--- config.mk ---
export PLATFORM = asap7
export DESIGN_NAME = fp_operand_unpack_flat
export DESIGN_NICKNAME = d
export VERILOG_FILES = /design/src/rtl/fp_operand_unpack_if.sv /design/src/rtl/fp_operand_unpack.sv /design/src/flat_wrapper.sv
export SDC_FILE = /design/constraint.sdc
export NUM_CORES = 1
export LEC_CHECK = 0
export ABC_AREA = 1
export BUFFER_PORTS_ARGS = -buffer_cell BUFx2_ASAP7_75t_R
export CAP_MARGIN = 20
export CORE_MARGIN = 1
export CORE_UTILIZATION = 35
export CORNER = TC
export DETAILED_ROUTE_END_ITERATION = 8
export PLACE_DENSITY = 0.64
export SYNTH_ARGS = -nofsm -noshare
export SYNTH_HDL_FRONTEND = slang
export SYNTH_SLANG_ARGS = --single-unit
--- constraint.sdc ---
# times in ps, capacitances in fF
create_clock -name clk -period 330 [get_ports clk]
set_clock_uncertainty 20 [all_clocks]
set_input_delay 33 -clock clk [delete_from_list [all_inputs] [get_ports clk]]
set_output_delay 33 -clock clk [all_outputs]
set_load 3 [all_outputs]
--- src/rtl/fp_operand_unpack_if.sv ---
// Handshake and data bundle for the binary32 operand unpacker.
// The master side presents operand pairs and consumes unpacked results;
// the slave side is the unpacker itself.
interface fp_operand_unpack_if;
  logic        in_valid;
  logic        in_ready;
  logic [31:0] op_a;
  logic [31:0] op_b;
  logic        out_valid;
  logic        out_ready;
  logic        sign_a;
  logic        sign_b;
  logic [9:0]  exp_a;
  logic [9:0]  exp_b;
  logic [23:0] mant_a;
  logic [23:0] mant_b;
  logic [4:0]  shift_a;
  logic [4:0]  shift_b;
  logic [4:0]  class_a;
  logic [4:0]  class_b;

  modport slave (
    input  in_valid, op_a, op_b, out_ready,
    output in_ready, out_valid,
           sign_a, sign_b, exp_a, exp_b, mant_a, mant_b,
           shift_a, shift_b, class_a, class_b
  );

  modport master (
    output in_valid, op_a, op_b, out_ready,
    input  in_ready, out_valid,
           sign_a, sign_b, exp_a, exp_b, mant_a, mant_b,
           shift_a, shift_b, class_a, class_b
  );
endinterface

--- src/rtl/fp_operand_unpack.sv ---
// Binary32 operand unpacker: splits each operand of a pair into sign,
// unbiased exponent and a 24-bit significand with explicit leading one,
// classifies it, and normalizes subnormals one bit per cycle.
module fp_operand_unpack (
  input  logic                 clk,
  input  logic                 rst_n,
  fp_operand_unpack_if.slave   bus
);

  typedef enum logic [1:0] {
    IDLE = 2'd0,
    NORM = 2'd1,
    DONE = 2'd2
  } state_t;

  // One unpacked operand. cls = {is_snan, is_nan, is_inf, is_zero, is_sub}.
  typedef struct packed {
    logic        sign;
    logic [9:0]  exp;
    logic [23:0] mant;
    logic [4:0]  shift;
    logic [4:0]  cls;
  } unpacked_t;

  state_t    state_q, state_d;
  unpacked_t a_q, a_d;
  unpacked_t b_q, b_d;
  logic      in_ready_q, in_ready_d;
  logic      out_valid_q, out_valid_d;

  // Split a raw binary32 word into its unpacked form and class flags.
  function automatic unpacked_t classify(input logic [31:0] op);
    unpacked_t   r;
    logic [7:0]  e;
    logic [22:0] f;
    e      = op[30:23];
    f      = op[22:0];
    r      = '0;
    r.sign = op[31];
    if (e == 8'd0) begin
      if (f == 23'd0) begin
        r.cls = 5'b00010;
      end else begin
        // Subnormal: hidden bit is 0 and the exponent is pinned at -126.
        r.mant = {1'b0, f};
        r.exp  = -10'sd126;
        r.cls  = 5'b00001;
      end
    end else if (e == 8'hFF) begin
      r.exp = 10'd128;
      if (f == 23'd0) begin
        r.mant = 24'h800000;
        r.cls  = 5'b00100;
      end else begin
        // Quiet bit clear marks a signalling NaN.
        r.mant = {1'b1, f};
        r.cls  = {~f[22], 1'b1, 3'b000};
      end
    end else begin
      r.mant = {1'b1, f};
      r.exp  = {2'b00, e} - 10'd127;
    end
    return r;
  endfunction

  // A subnormal still lacking its leading one needs another shift.
  function automatic logic needs_shift(input unpacked_t u);
    return u.cls[0] & ~u.mant[23];
  endfunction

  // Apply one normalization step if the operand still needs it.
  function automatic unpacked_t norm_step(input unpacked_t u);
    unpacked_t r;
    r = u;
    if (needs_shift(u)) begin
      r.mant  = {u.mant[22:0], 1'b0};
      r.exp   = u.exp - 10'd1;
      r.shift = u.shift + 5'd1;
    end
    return r;
  endfunction

  // Next-state and next-output logic for the IDLE/NORM/DONE sequencer.
  always_comb begin
    // NOTE: every target gets a default first so no path leaves it unassigned and infers a latch.
    state_d     = state_q;
    a_d         = a_q;
    b_d         = b_q;
    in_ready_d  = in_ready_q;
    out_valid_d = out_valid_q;
    case (state_q)
      IDLE: begin
        in_ready_d  = 1'b1;
        out_valid_d = 1'b0;
        if (bus.in_valid && in_ready_q) begin
          a_d        = classify(bus.op_a);
          b_d        = classify(bus.op_b);
          in_ready_d = 1'b0;
          if (needs_shift(a_d) || needs_shift(b_d)) begin
            state_d = NORM;
          end else begin
            state_d     = DONE;
            out_valid_d = 1'b1;
          end
        end
      end
      NORM: begin
        a_d = norm_step(a_q);
        b_d = norm_step(b_q);
        // Exit on the same edge that applies the final shift.
        if (!needs_shift(a_d) && !needs_shift(b_d)) begin
          state_d     = DONE;
          out_valid_d = 1'b1;
        end
      end
      DONE: begin
        if (bus.out_ready) begin
          state_d     = IDLE;
          out_valid_d = 1'b0;
          in_ready_d  = 1'b1;
        end
      end
      default: begin
        state_d     = IDLE;
        in_ready_d  = 1'b0;
        out_valid_d = 1'b0;
      end
    endcase
  end

  // State, handshake flags and working registers; all clear on reset.
  always_ff @(posedge clk or negedge rst_n) begin
    if (!rst_n) begin
      state_q     <= IDLE;
      a_q         <= '0;
      b_q         <= '0;
      in_ready_q  <= 1'b0;
      out_valid_q <= 1'b0;
    end else begin
      // NOTE: non-blocking assignments so every register samples pre-edge values together.
      state_q     <= state_d;
      a_q         <= a_d;
      b_q         <= b_d;
      in_ready_q  <= in_ready_d;
      out_valid_q <= out_valid_d;
    end
  end

  assign bus.in_ready  = in_ready_q;
  assign bus.out_valid = out_valid_q;
  assign bus.sign_a    = a_q.sign;
  assign bus.sign_b    = b_q.sign;
  assign bus.exp_a     = a_q.exp;
  assign bus.exp_b     = b_q.exp;
  assign bus.mant_a    = a_q.mant;
  assign bus.mant_b    = b_q.mant;
  assign bus.shift_a   = a_q.shift;
  assign bus.shift_b   = b_q.shift;
  assign bus.class_a   = a_q.cls;
  assign bus.class_b   = b_q.cls;

endmodule

--- src/flat_wrapper.sv ---
// flat-port wrapper written by rule: the top's interface ports become plain ports
module fp_operand_unpack_flat 
  (clk, rst_n, bus_in_valid, bus_op_a, bus_op_b, bus_out_ready, bus_in_ready, bus_out_valid, bus_sign_a, bus_sign_b, bus_exp_a, bus_exp_b, bus_mant_a, bus_mant_b, bus_shift_a, bus_shift_b, bus_class_a, bus_class_b);
  fp_operand_unpack_if bus_i ();
  input  logic clk;
  input  logic rst_n;
  input wire logic [$bits(bus_i.in_valid)-1:0] bus_in_valid;
  input wire logic [$bits(bus_i.op_a)-1:0] bus_op_a;
  input wire logic [$bits(bus_i.op_b)-1:0] bus_op_b;
  input wire logic [$bits(bus_i.out_ready)-1:0] bus_out_ready;
  output wire logic [$bits(bus_i.in_ready)-1:0] bus_in_ready;
  output wire logic [$bits(bus_i.out_valid)-1:0] bus_out_valid;
  output wire logic [$bits(bus_i.sign_a)-1:0] bus_sign_a;
  output wire logic [$bits(bus_i.sign_b)-1:0] bus_sign_b;
  output wire logic [$bits(bus_i.exp_a)-1:0] bus_exp_a;
  output wire logic [$bits(bus_i.exp_b)-1:0] bus_exp_b;
  output wire logic [$bits(bus_i.mant_a)-1:0] bus_mant_a;
  output wire logic [$bits(bus_i.mant_b)-1:0] bus_mant_b;
  output wire logic [$bits(bus_i.shift_a)-1:0] bus_shift_a;
  output wire logic [$bits(bus_i.shift_b)-1:0] bus_shift_b;
  output wire logic [$bits(bus_i.class_a)-1:0] bus_class_a;
  output wire logic [$bits(bus_i.class_b)-1:0] bus_class_b;
  assign bus_i.in_valid = bus_in_valid;
  assign bus_i.op_a = bus_op_a;
  assign bus_i.op_b = bus_op_b;
  assign bus_i.out_ready = bus_out_ready;
  assign bus_in_ready = bus_i.in_ready;
  assign bus_out_valid = bus_i.out_valid;
  assign bus_sign_a = bus_i.sign_a;
  assign bus_sign_b = bus_i.sign_b;
  assign bus_exp_a = bus_i.exp_a;
  assign bus_exp_b = bus_i.exp_b;
  assign bus_mant_a = bus_i.mant_a;
  assign bus_mant_b = bus_i.mant_b;
  assign bus_shift_a = bus_i.shift_a;
  assign bus_shift_b = bus_i.shift_b;
  assign bus_class_a = bus_i.class_a;
  assign bus_class_b = bus_i.class_b;
  fp_operand_unpack u_core (.clk(clk), .rst_n(rst_n), .bus(bus_i));
endmodule
---- Word-level counts from Yosys, hierarchy flattened ----
Index checks and enable logic that the tools add are counted.
operators by class
  mux-type cells .......................... 45
  eq/ne operators ......................... 9
  bitwise operators ....................... 15
  reduce and logical (&&, ||, !) cells .... 18
  add/subtract/negate cells ............... 6
operators by type and width
  cell                                                    count
  two-way mux 34 bit                                      10
  case mux 45 bit (2 select lines)                        2
  two-way mux 39 bit                                      4
  two-way mux 45 bit                                      2
  two-way mux 5 bit                                       10
  logical NOT 23 bit                                      2
  two-way mux 23 bit                                      2
  subtractor 10 x 1 -> 10 bit (second input constant)     2
  subtractor 8 x 7 -> 9 bit (second input constant)       2
  equality test 8 bit (second input constant)             2
  logical NOT 8 bit                                       2
  two-way mux 2 bit                                       6
  AND reduction 3 bit                                     4
  adder 5 x 1 -> 5 bit (second input constant)            2
  inverter 1 bit                                          9
  inequality test 2 x 1 -> 1 bit (second input constant)  4
  AND 1 bit                                               6
  two-way mux 1 bit                                       6
  case mux 1 bit (3 select lines)                         2
  case mux 2 bit (3 select lines)                         1
  AND reduction 2 bit                                     3
  equality test 2 x 1 -> 1 bit (second input constant)    1
  equality test 2 bit (second input constant)             1
  logical AND 1 bit                                       2
  other kinds (5)                                         6
storage, ports and cells
  output and inout bits ................... 92
  logic and storage cells ................. 108
  bits in registers ....................... 94
  bits of input ports ..................... 68

---- Longest topological paths before layout ----
Gate-level depths: netlist of run 1.
  depth in word-level cells ............... 12
  gate-level depth with buffers ........... 10
  depth with buffers taken out ............ 8

---- Worst setup path after synthesis of run 1 ----
Ideal clock, no wire load.
  path kind ............................... register -> register
  from .................................... reg u_core.state_q[0]
  to ...................................... reg u_core.a_q (netlist bit u_core.bus.mant_a[10])
  setup slack ............................. 42.9 ps
  stages on the path, launching flop included .. 9
  required time ........................... 291.3 ps
  period minus slack after synthesis ...... 287.1 ps
  library setup time ...................... 18.7 ps
  arrival time ............................ 248.4 ps
  buffers on the path ..................... 3
  path through ............................ DFFASRHQNx1 > INVx3 > NAND2x2 > OR3x1 > BUFx6f > NAND2x2 > BUFx6f > BUFx6f > AO21x2
between the ends
  word-level cells in the longest chain between the ends .. 3
  elaborated cells on any way between the ends .. 7
  classes of those cells .................. eq/ne: 3; mux: 1; reduce/logical: 3
RTL lines
  element                                                                                       line                      text
  start, declared                                                                               fp_operand_unpack.sv:25   state_t state_q, state_d;
  start signal, assigned                                                                        fp_operand_unpack.sv:141  state_q <= state_d;
  equality test 2 x 1 -> 1 bit / logical NOT 2 bit (equally long branches)                      fp_operand_unpack.sv:91   case (state_q)
  inequality test 2 x 1 -> 1 bit (no source line) / nonzero test 2 bit (equally long branches)  -
  AND reduction 3 bit (no source line)                                                          -
  end signal, assigned                                                                          fp_operand_unpack.sv:135  a_q <= '0;
  end signal, assigned                                                                          fp_operand_unpack.sv:142  a_q <= a_d;
  end, declared                                                                                 fp_operand_unpack.sv:26   unpacked_t a_q, a_d;
Parallel ways exist; a longest one is shown, timed or not. The select of a mux whose other input is x is not followed.
A chain may end at the register's enable or synchronous reset.

---- Final worst setup path of run 1 ----
  from .................................... reg u_core.state_q[1]
  to ...................................... reg u_core.b_q (netlist bit u_core.bus.exp_b[8])
between the ends
  word-level cells in the longest chain between the ends .. 3
  elaborated cells on any way between the ends .. 7
  classes of those cells .................. eq/ne: 3; mux: 1; reduce/logical: 3
RTL lines
  element                                                                                       line                      text
  equality test 2 x 1 -> 1 bit / logical NOT 2 bit (equally long branches)                      fp_operand_unpack.sv:91
  inequality test 2 x 1 -> 1 bit (no source line) / nonzero test 2 bit (equally long branches)  -
  AND reduction 3 bit (no source line)                                                          -
  end signal, assigned                                                                          fp_operand_unpack.sv:136  b_q <= '0;
  end signal, assigned                                                                          fp_operand_unpack.sv:143  b_q <= b_d;
  end, declared                                                                                 fp_operand_unpack.sv:27   unpacked_t b_q, b_d;
Parallel ways exist; a longest one is shown, timed or not. The select of a mux whose other input is x is not followed.

==> summary.md, run 1 <==
| Metric | Value |
|---|---|
| Worst skew pair latency | 69 ps |
| Largest net degree at the start of global routing | 39 |
| Worst Setup Start Kind | flop |
| Synthesis-stage register bit count | 94 |
| Synth warn | 1 |
| Area Overhead vs Synth | 31.9% |
| DRT antenna net count | 0 |
| RSZ-0062 raised after global routing | false |
| Post-Syn Area per Cell | 0.129 sq um |
| Average wire per cell in the routed design | 1.91 um |
| H-Tree Depth | 3 |
| Pwr Density | 14300 nW/um^2 |
| Share of layout cells above drive strength 1 | 0.406 |
| GRT Overall Usage | 0.0842 |
| Core region area | 248 sq um |
| Dpl hpwl | 1650 um |
| First-pass GRT wire length | 3470 um |
| Final WL | 2240 um |
| Max-cap violation count | 0 |
| Clock group share of total power | 0.127 |
| Achievable Freq | 3.16 GHz |
| # IOs | 160 |
| Vias | 7348 |
| Post-Place Cells | 1045 |
| Peak VDD IR | 4.60 mV |
| Final-layout fill cell count | 1387 |
| Vias in the first global route | 6940 |
| # nets final | 1119 |
| Die width | 17.9 um |
| # rows | 58 |
| Multi-input gate area | 44.7 sq um |
| Slew @ Worst Pin | 188 ps |
| Die Area | 320 sq um |
| CP endpoint kind | flop |
| Reg2reg setup slack | 13 ps |
| Clock Tree Buf Depth | 2 |
| Leak | 81.7 nW |
| NetSw | 707 uW |
| Root buffer cell | BUFx4 |
| RD Place Congestion | 0.574 |
| Worst-path maximum fanout | 35 |
| Reg area | 35.6 sq um |
| R2R depth | 7 |
| Fin Setup TNS | 0 ps |
| Iter 0 DRT Violations | 93 |
| Gate power share | 0.529 |
| Worst-path clk slew | 31 ps |
| CTS resizes | 0 |
| Post-synthesis sequential area ratio | 0.403 |
| Minimum clock period | 317 ps |
| Synthesized area | 88.4 sq um |
| CTS buffer count | 9 |
| Status | completed |
| Worst Hold Class | in -> reg |
| Final hold violations | 0 |
| Crit path kind | reg -> reg |
| Arr. time, crit path | 346 ps |
| Final setup viols | 0 |
| Sequential power share | 0.344 |
| Hold depth | 5 |
| Final non-filler cell total | 1172 |
| N_diodes | 0 |
| DRC | 0 |
| P_int | 962 uW |
| Switching share of power | 0.423 |
| Routed vias/inst | 6.27 |
| Initial Utilization | 0.357 |
| Synth cell types | 35 |
| TritonCTS clock tree | done |
| Mapped Cells | 686 |
| Slew headroom | 0.412 |
| Pins Over Slew Limit | 0 |
| Crit share post-route | 0.959 |
| Required time worst endpoint | 360 ps |
| 1st-pass router iterations | 4 |
| Die height | 17.9 um |
| Gr ovfl total | 0 |
| PortBufs | 159 |
| # clock sinks | 94 |
[layout make-up]
cell class                      instances  share of cell area
Tap cell                              116              0.0290
Inverter                              113              0.0435
Tie cell                               94              0.0353
Sequential cell                        94               0.306
Timing Repair Buffer                  290               0.186
Clock buffer                           11              0.0114
Clock inverter                          5             0.00575
Multi-Input combinational cell        449               0.384
[layer usage]
layer	global-route usage	vias up	routed length, um
M1	-	2815	-
M4	0.0190	129	147
M5	0.0340	0	130
M6	0	0	0
M2	0.191	4001	887
M3	0.168	403	1080
M7	0	-	0
[synthesized netlist by cell type (all sizes together)]
library cell	number	area (sq um)
AOI22	4	0.583
NAND2	60	5.37
OR3	13	1.14
XNOR2	1	0.160
AO32	4	0.467
OAI22	4	0.583
INV	113	5.07
AND4	1	0.117
DFFASRHQN	94	35.6
XOR2	11	1.76
AOI21	13	1.52
AOI221	1	0.204
NOR3	5	0.802
OAI21	21	2.45
NAND3	4	0.642
NOR2	106	9.45
AND2	64	5.60
BUF	29	2.93
AO22	21	2.76
OA21	9	0.919
OR2	2	0.175
TIEHI	1	0.0437
AND3	11	1.08
AO21	85	7.73
AO221	7	1.02
OA211	2	0.233
[per-stage QoR]
stage / utilization / hold WS, ps / setup WS, ps / cell area (sq um) / power (mW)
6_report: 0.471 / 1.71 / 13.4 / 117 / 1.67
3_5_place_dp: 0.430 / 32.1 / 14.1 / 107 / 1.44
5_1_grt: 0.471 / 0.0176 / 2.61 / 117 / 1.73
2_1_floorplan: - / -8.16 / 42.9 / 92.5 / 1.22
4_1_cts: 0.469 / 0.164 / 13.5 / 116 / 1.68
3_3_place_gp: 0.430 / 31.7 / 19.0 / 107 / 1.43
[what timing repair did]
action                                  in CTS  in global routing
hold endpoints to repair                   100                  5
endpoints found under the setup margin       0                  0
setup buffers                                0                  0
hold buffers                               106                  5
[sequential cells by signal, indices dropped and copies added, names as in the netlist]
register and count:
u_core.bus.mant_a 24, u_core.bus.mant_b 24, u_core.bus.exp_a 10, u_core.bus.exp_b 10, u_core.bus.class_a 5, u_core.bus.class_b 5
u_core.bus.shift_a 5, u_core.bus.shift_b 5, u_core.state_q 2, u_core.bus.in_ready 1, u_core.bus.out_valid 1, u_core.bus.sign_a 1
u_core.bus.sign_b 1
[critical path, stage by stage, from the launching register on]
cell and delay, ps:
DFFASRHQNx1 80, NAND2x2 43, NOR2x2 26, NOR2x2 16
BUFx3 50, AND2x2 36, AOI21x1 10, NAND2x1 15
[logic make-up (layout without fill, tap and decap cells)]
kind of cell	count (synthesis)	in the layout	synth area share
AO/OA/AOI/OAI	171	171	0.209
XOR/XNOR	12	12	0.0218
buffers and inverters	142	419	0.0905
flip-flops	94	94	0.403
other	1	94	0.000495
AND/OR/NAND/NOR	266	266	0.276
[cell usage in the layout (no fill, tap or decap), types with 4 or more instances in the layout]
cell type	Yosys	layout
AND2x2	64	64
AND3x1	10	10
AO21x1	65	65
AO21x2	20	20
AO221x1	7	7
AO22x1	21	21
AO32x1	4	4
AOI21x1	13	13
AOI22x1	4	4
BUFx2	11	269
BUFx3	7	17
BUFx4	0	9
BUFx6f	8	4
DFFASRHQNx1	94	94
INVx1	106	106
INVx2	5	5
INVx3	2	4
NAND2x1	58	58
NAND3x1	4	4
NOR2x1	103	103
NOR3x1	5	5
OA21x2	9	9
OAI21x1	21	21
OAI22x1	4	4
OR3x1	13	13
TIEHIx1	1	94
XOR2x2	11	11
[final timing paths]
check / endpoint / from
max: u_core.bus.exp_b[8] / u_core.state_q[1]
min: u_core.bus.exp_b[3] / bus_op_b[25]
max reg2reg: u_core.bus.exp_b[8] / u_core.state_q[1]
min reg2reg: u_core.bus.exp_b[4] / u_core.bus.exp_b[4]
max in group asynchronous: u_core.bus.mant_a[15] / rst_n
min in group asynchronous: u_core.bus.mant_b[11] / rst_n
[power groups by stage]
stage | Clock [mW] | Sequential [mW] | Combinational (mW)
2_1_floorplan | 0 | 0.570 | 0.647
3_3_place_gp | 0 | 0.583 | 0.851
3_5_place_dp | 0 | 0.582 | 0.857
4_1_cts | 0.216 | 0.574 | 0.887
5_1_grt | 0.225 | 0.582 | 0.924
6_report | 0.213 | 0.574 | 0.883
Power figures use the tool's default switching activity.
==> run 2: changes to the inputs <==
RECOVER_POWER = 50   (was not set)
==> summary.md, run 2 (synthesized netlist as in run 1, its figures left out) <==
| Metric | Value |
|---|---|
| RSZ-0062 raised after global routing | false (unchanged) |
| Most common cell after layout, fill and taps aside | BUFx2 (unchanged) |
| Gr ovfl total | 0 (unchanged) |
| Required time worst endpoint | 360 ps (about the same) |
| Die Area | 320 sq um (unchanged) |
| Pins Over Slew Limit | 0 (unchanged) |
| Dpl hpwl | 1650 um (unchanged) |
| DRC | 0 (unchanged) |
| Reg area | 35.6 sq um (unchanged) |
| Reg2reg setup slack | 13 ps (about the same) |
| Worst Hold Class | in -> reg (unchanged) |
| Slew headroom | 0.412 (about the same) |
| Multi-input gate area | 44.7 sq um (unchanged) |
| Pwr Density | 14300 nW/um^2 (about the same) |
| Vias | 7327 (was 7348) |
| Crit path kind | reg -> reg (unchanged) |
| Die width | 17.9 um (unchanged) |
| Area Overhead vs Synth | 31.7% (was 31.9%) |
| Final hold violations | 0 (unchanged) |
| Peak VDD IR | 4.60 mV (about the same) |
| Most used cells in the layout excluding fill and tap cells | 274 x BUFx2, 107 x INVx1, 103 x NOR2x1 (was 269 x BUFx2, 106 x INVx1, 103 x NOR2x1) |
| Achievable Freq | 3.16 GHz (about the same) |
| Arr. time, crit path | 347 ps (was 346 ps) |
| CTS buffer count | 9 (unchanged) |
| Largest net degree at the start of global routing | 39 (unchanged) |
| # nets final | 1119 (unchanged) |
| Final Power | 1.67 mW (about the same) |
| Core region area | 248 sq um (unchanged) |
| Final WL | 2240 um (about the same) |
| TritonCTS clock tree | done (unchanged) |
| GRT Overall Usage | 0.0842 (unchanged) |
| Die height | 17.9 um (unchanged) |
| Worst-path maximum fanout | 35 (unchanged) |
| RD Place Congestion | 0.574 (unchanged) |
| N_diodes | 0 (unchanged) |
| H-Tree Depth | 3 (unchanged) |
| Worst Setup Start Kind | flop (unchanged) |
| Post-CTS Setup Bufs | 0 (unchanged) |
| Final setup viols | 0 (unchanged) |
| Crit share post-route | 0.960 (was 0.959) |
| Average wire per cell in the routed design | 1.91 um (about the same) |
| Iter 0 DRT Violations | 96 (was 93) |
| Max-cap violation count | 0 (unchanged) |
| Slew @ Worst Pin | 188 ps (about the same) |
| PortBufs | 159 (unchanged) |
| 1st-pass router iterations | 4 (unchanged) |
| Vias in the first global route | 6940 (unchanged) |
| Status | completed (unchanged) |
| Final-layout fill cell count | 1391 (was 1387) |
| # rows | 58 (unchanged) |
| Fin Setup TNS | 0 ps (unchanged) |
| Root buffer cell | BUFx4 (unchanged) |
| # IOs | 160 (unchanged) |
| First-pass GRT wire length | 3470 um (unchanged) |
| Initial Utilization | 0.357 (unchanged) |
| Final core occ | 0.470 (was 0.471) |
| DRT antenna net count | 0 (unchanged) |
| Share of layout cells above drive strength 1 | 0.405 (was 0.406) |
| Routed vias/inst | 6.25 (was 6.27) |
| Worst-path clk slew | 31 ps (about the same) |
| CP endpoint kind | flop (unchanged) |
| Minimum clock period | 317 ps (about the same) |
| # clock sinks | 94 (unchanged) |
| Leak | 81.4 nW (was 81.7 nW) |
| Clock Tree Buf Depth | 2 (unchanged) |
| Worst skew pair latency | 69 ps (about the same) |
## run 2: cell count changes in the layout (fill, tap and decap cells not counted)
cell and change:
INVx2 -1, BUFx6f -1, BUFx2 +5, BUFx3 -4, INVx1 +1
## run 2: cell type report
class / instances / area share
Multi-Input combinational cell: 449 / 0.384
Sequential cell: 94 / 0.306
Timing Repair Buffer: 290 / 0.185
Inverter: 113 / 0.0434
Tie cell: 94 / 0.0353
Tap cell: 116 / 0.0290
Clock buffer: 11 / 0.0114
Clock inverter: 5 / 0.00576
## run 2: per-stage QoR
| step | hold WS, ps | cells | setup WS [ps] | instance area [sq um] |
|---|---|---|---|---|
| after floorplan | -8.16 | 779 | 42.9 | 92.5 |
| after global placement | 31.7 | 1045 | 19.0 | 107 |
| after detailed placement | 32.1 | 1045 | 14.1 | 107 |
| after CTS | 0.164 | 1167 | 13.5 | 116 |
| after global routing | 0.0176 | 1172 | 2.61 | 116 |
| final | 1.68 | 1172 | 13.3 | 116 |
## run 2: critical path, stage by stage (launching register included)
cell         delay (ps)
DFFASRHQNx1          80
NAND2x2              43
NOR2x2               26
NOR2x2               16
BUFx3                50
AND2x2               36
AOI21x1              10
NAND2x1              15
## run 2: power by group
group	internal [mW]	switching, mW
Clock	0.0832	0.130
Sequential	0.477	0.0967
Combinational	0.402	0.480
## run 2: timing repair
| action | 4_1_cts | 5_1_grt |
|---|---|---|
| hold endpoints to repair | 100 | 5 |
| resized for setup | 0 | 0 |
| setup endpoints to repair | 0 | 0 |
| hold buffers | 106 | 5 |
## run 2: path summary, 6_finish.rpt
path,start,end,depth (start not counted)
max,u_core.state_q[1],u_core.bus.exp_b[8],7
min,bus_op_b[25],u_core.bus.exp_b[3],5
max reg2reg,u_core.state_q[1],u_core.bus.exp_b[8],7
min reg2reg,u_core.bus.exp_b[4],u_core.bus.exp_b[4],1
max in group asynchronous,rst_n,u_core.bus.mant_a[15],5
min in group asynchronous,rst_n,u_core.bus.mant_b[17],5
## run 2: metal layers
layer	wire (um)	vias up	global-route usage
M1	-	2815	-
M2	885	3980	0.191
M6	0	0	0
M5	130	0	0.0340
M7	0	-	0
M4	148	128	0.0190
M3	1080	404	0.168
==> run 3: changes to the inputs <==
CAP_MARGIN = 40   (was 20)
CORE_ASPECT_RATIO = 0.7   (was not set)
==> summary.md, run 3 (synthesized netlist as in run 1, its figures left out) <==
| Metric | Value |
|---|---|
| Status | completed (unchanged) |
| Worst Hold Class | in -> reg (unchanged) |
| Max incr delay on CP | 79 ps (was 80 ps) |
| Required time worst endpoint | 359 ps (was 360 ps) |
| Fin Setup TNS | 0 ps (unchanged) |
| Crit path buffers/inverters | 2 (was 1) |
| CP endpoint kind | flop (unchanged) |
| Reg2reg setup slack | 12 ps (was 13 ps) |
| Most common cell after layout, fill and taps aside | BUFx2 (unchanged) |
| Routed vias/inst | 6.36 (was 6.25) |
| GRT Overall Usage | 0.0861 (was 0.0842) |
| Final WL | 2260 um (was 2240 um) |
| 1st-pass router iterations | 4 (unchanged) |
| Hold WS | 3.91 ps (was 1.68 ps) |
| Area Overhead vs Synth | 30.5% (was 31.7%) |
| Most used cells in the layout excluding fill and tap cells | 278 x BUFx2, 107 x INVx1, 103 x NOR2x1 (was 274 x BUFx2, 107 x INVx1, 103 x NOR2x1) |
| Arr. time, crit path | 347 ps (about the same) |
| Critical-path top delay cell | DFFASRHQNx1 (unchanged) |
| Gr ovfl total | 0 (unchanged) |
| H-Tree Depth | 3 (unchanged) |
| Slew headroom | 0.441 (was 0.412) |
| Die Area | 321 sq um (was 320 sq um) |
| Max-cap violation count | 0 (unchanged) |
| First-pass GRT wire length | 3470 um (about the same) |
| Minimum clock period | 318 ps (was 317 ps) |
| Worst Setup Start Kind | flop (unchanged) |
| Average wire per cell in the routed design | 1.96 um (was 1.91 um) |
| DRT antenna net count | 0 (unchanged) |
| Pins Over Slew Limit | 0 (unchanged) |
| DRC | 0 (unchanged) |
| Slew @ Worst Pin | 179 ps (was 188 ps) |
| Leak | 80.7 nW (was 81.4 nW) |
| HP Start | bus_op_b[25] (unchanged) |
| CTS buffer count | 9 (unchanged) |
| Core region area | 246 sq um (was 248 sq um) |
| RD Place Congestion | 0.533 (was 0.574) |
| Die width | 21.0 um (was 17.9 um) |
| PortBufs | 159 (unchanged) |
| Initial Utilization | 0.360 (was 0.357) |
| Dpl hpwl | 1650 um (about the same) |
| Worst-path clk slew | 29 ps (was 31 ps) |
| # nets final | 1120 (was 1119) |
| # IOs | 160 (unchanged) |
| Final core occ | 0.470 (about the same) |
| Worst skew pair latency | 68 ps (was 69 ps) |
| Reg2Reg Capture Point | u_core.bus.mant_b[14] (was u_core.bus.exp_b[8]) |
| TritonCTS clock tree | done (unchanged) |
| CTS resizes | 0 (unchanged) |
| Worst-path maximum fanout | 35 (unchanged) |
| Die height | 15.3 um (was 17.9 um) |
| Largest net degree at the start of global routing | 46 (was 39) |
| Share of layout cells above drive strength 1 | 0.405 (unchanged) |
| # rows | 48 (was 58) |
| Pwr Density | 14200 nW/um^2 (was 14300 nW/um^2) |
| Final non-filler cell total | 1152 (was 1172) |
| Worst r2r src | u_core.state_q[0] (was u_core.state_q[1]) |
| Root buffer cell | BUFx4 (unchanged) |
| Vias | 7331 (was 7327) |
| Peak VDD IR | 2.89 mV (was 4.60 mV) |
| Final Power | 1.64 mW (was 1.67 mW) |
| Post-Place Cells | 1021 (was 1045) |
| Hold depth | 5 (unchanged) |
| Vias in the first global route | 6724 (was 6940) |
| # clock sinks | 94 (unchanged) |
| Hold EP | u_core.bus.exp_b[3] (unchanged) |
| RSZ-0062 raised after global routing | false (unchanged) |
| Worst path top cell family by delay | simple AND/OR/NAND/NOR gates (unchanged) |
| Achievable Freq | 3.15 GHz (was 3.16 GHz) |
| Clock Tree Buf Depth | 2 (unchanged) |
| R2R depth | 7 (unchanged) |
| N_diodes | 0 (unchanged) |
| Worst path cell trace | INVx3 -> NAND2x2 -> NOR2x2 -> NOR2x2 -> BUFx3 -> AND2x2 -> AO221x1 (was NAND2x2 -> NOR2x2 -> NOR2x2 -> BUFx3 -> AND2x2 -> AOI21x1 -> NAND2x1) |
| Iter 0 DRT Violations | 130 (was 96) |
| Final setup viols | 0 (unchanged) |
| Post-CTS Setup Bufs | 0 (unchanged) |
| Final hold violations | 0 (unchanged) |
| CP dominant cell by count | NOR2x2 (unchanged) |
| Crit share post-route | 0.963 (was 0.960) |
| Crit path kind | reg -> reg (unchanged) |
==> run 3: tightest hold or removal path, stage by stage <==
cell	delay (ps)
BUFx2	18
NAND2x1	12
NOR2x1	14
OR3x1	20
AOI22x1	11
==> run 3: worst max path at each step <==
stage | from | to | slack [ps] | cells past startpoint
2_1_floorplan | u_core.state_q[0] | u_core.bus.mant_a[10] | 43 | 8
3_3_place_gp | u_core.state_q[0] | u_core.bus.exp_b[9] | 17 | 8
3_5_place_dp | u_core.state_q[0] | u_core.bus.exp_b[8] | 17 | 8
4_1_cts | u_core.state_q[0] | u_core.bus.exp_b[9] | 14 | 8
5_1_grt | u_core.state_q[0] | u_core.bus.exp_b[1] | 0.2 | 8
6_report | u_core.state_q[0] | u_core.bus.mant_b[14] | 12 | 7
==> run 3: timing repair <==
| item | CTS | global route |
|---|---|---|
| hold buffers | 103 | 13 |
| setup endpoints to repair | 0 | 0 |
| endpoints found under the hold margin | 93 | 13 |
==> run 3: per-stage QoR <==
stage                     area (sq um)  worst slack [ps]
after floorplan                   92.5              42.9
after global placement             106              16.9
after detailed placement           106              17.3
after CTS                          115              14.4
after global routing               115             0.240
final                              115              12.2
==> run 3: power by group <==
part	total, mW	internal [mW]	switching, mW
Sequential	0.575	0.477	0.0984
Combinational	0.874	0.398	0.475
Clock	0.193	0.0695	0.123
Total	1.64	0.945	0.697
==> run 3: layout make-up <==
cell class / instances / area, sq um
clock inverters: 4 / 0.394
flip-flops and latches: 94 / 35.6
clock buffers: 11 / 1.17
well taps: 96 / 2.80
fillers: 1368 / 130
tie cells: 94 / 4.11
repair buffers: 291 / 21.5
multi-input cells: 449 / 44.7
inverters: 113 / 5.06
==> run 3: per-layer routing <==
metal / wire length, um / global-route usage
M5: 82 / 0.0241
M3: 939 / 0.145
M2: 1020 / 0.225
M4: 217 / 0.0317
M6: 3 / 0
M7: 0 / 0
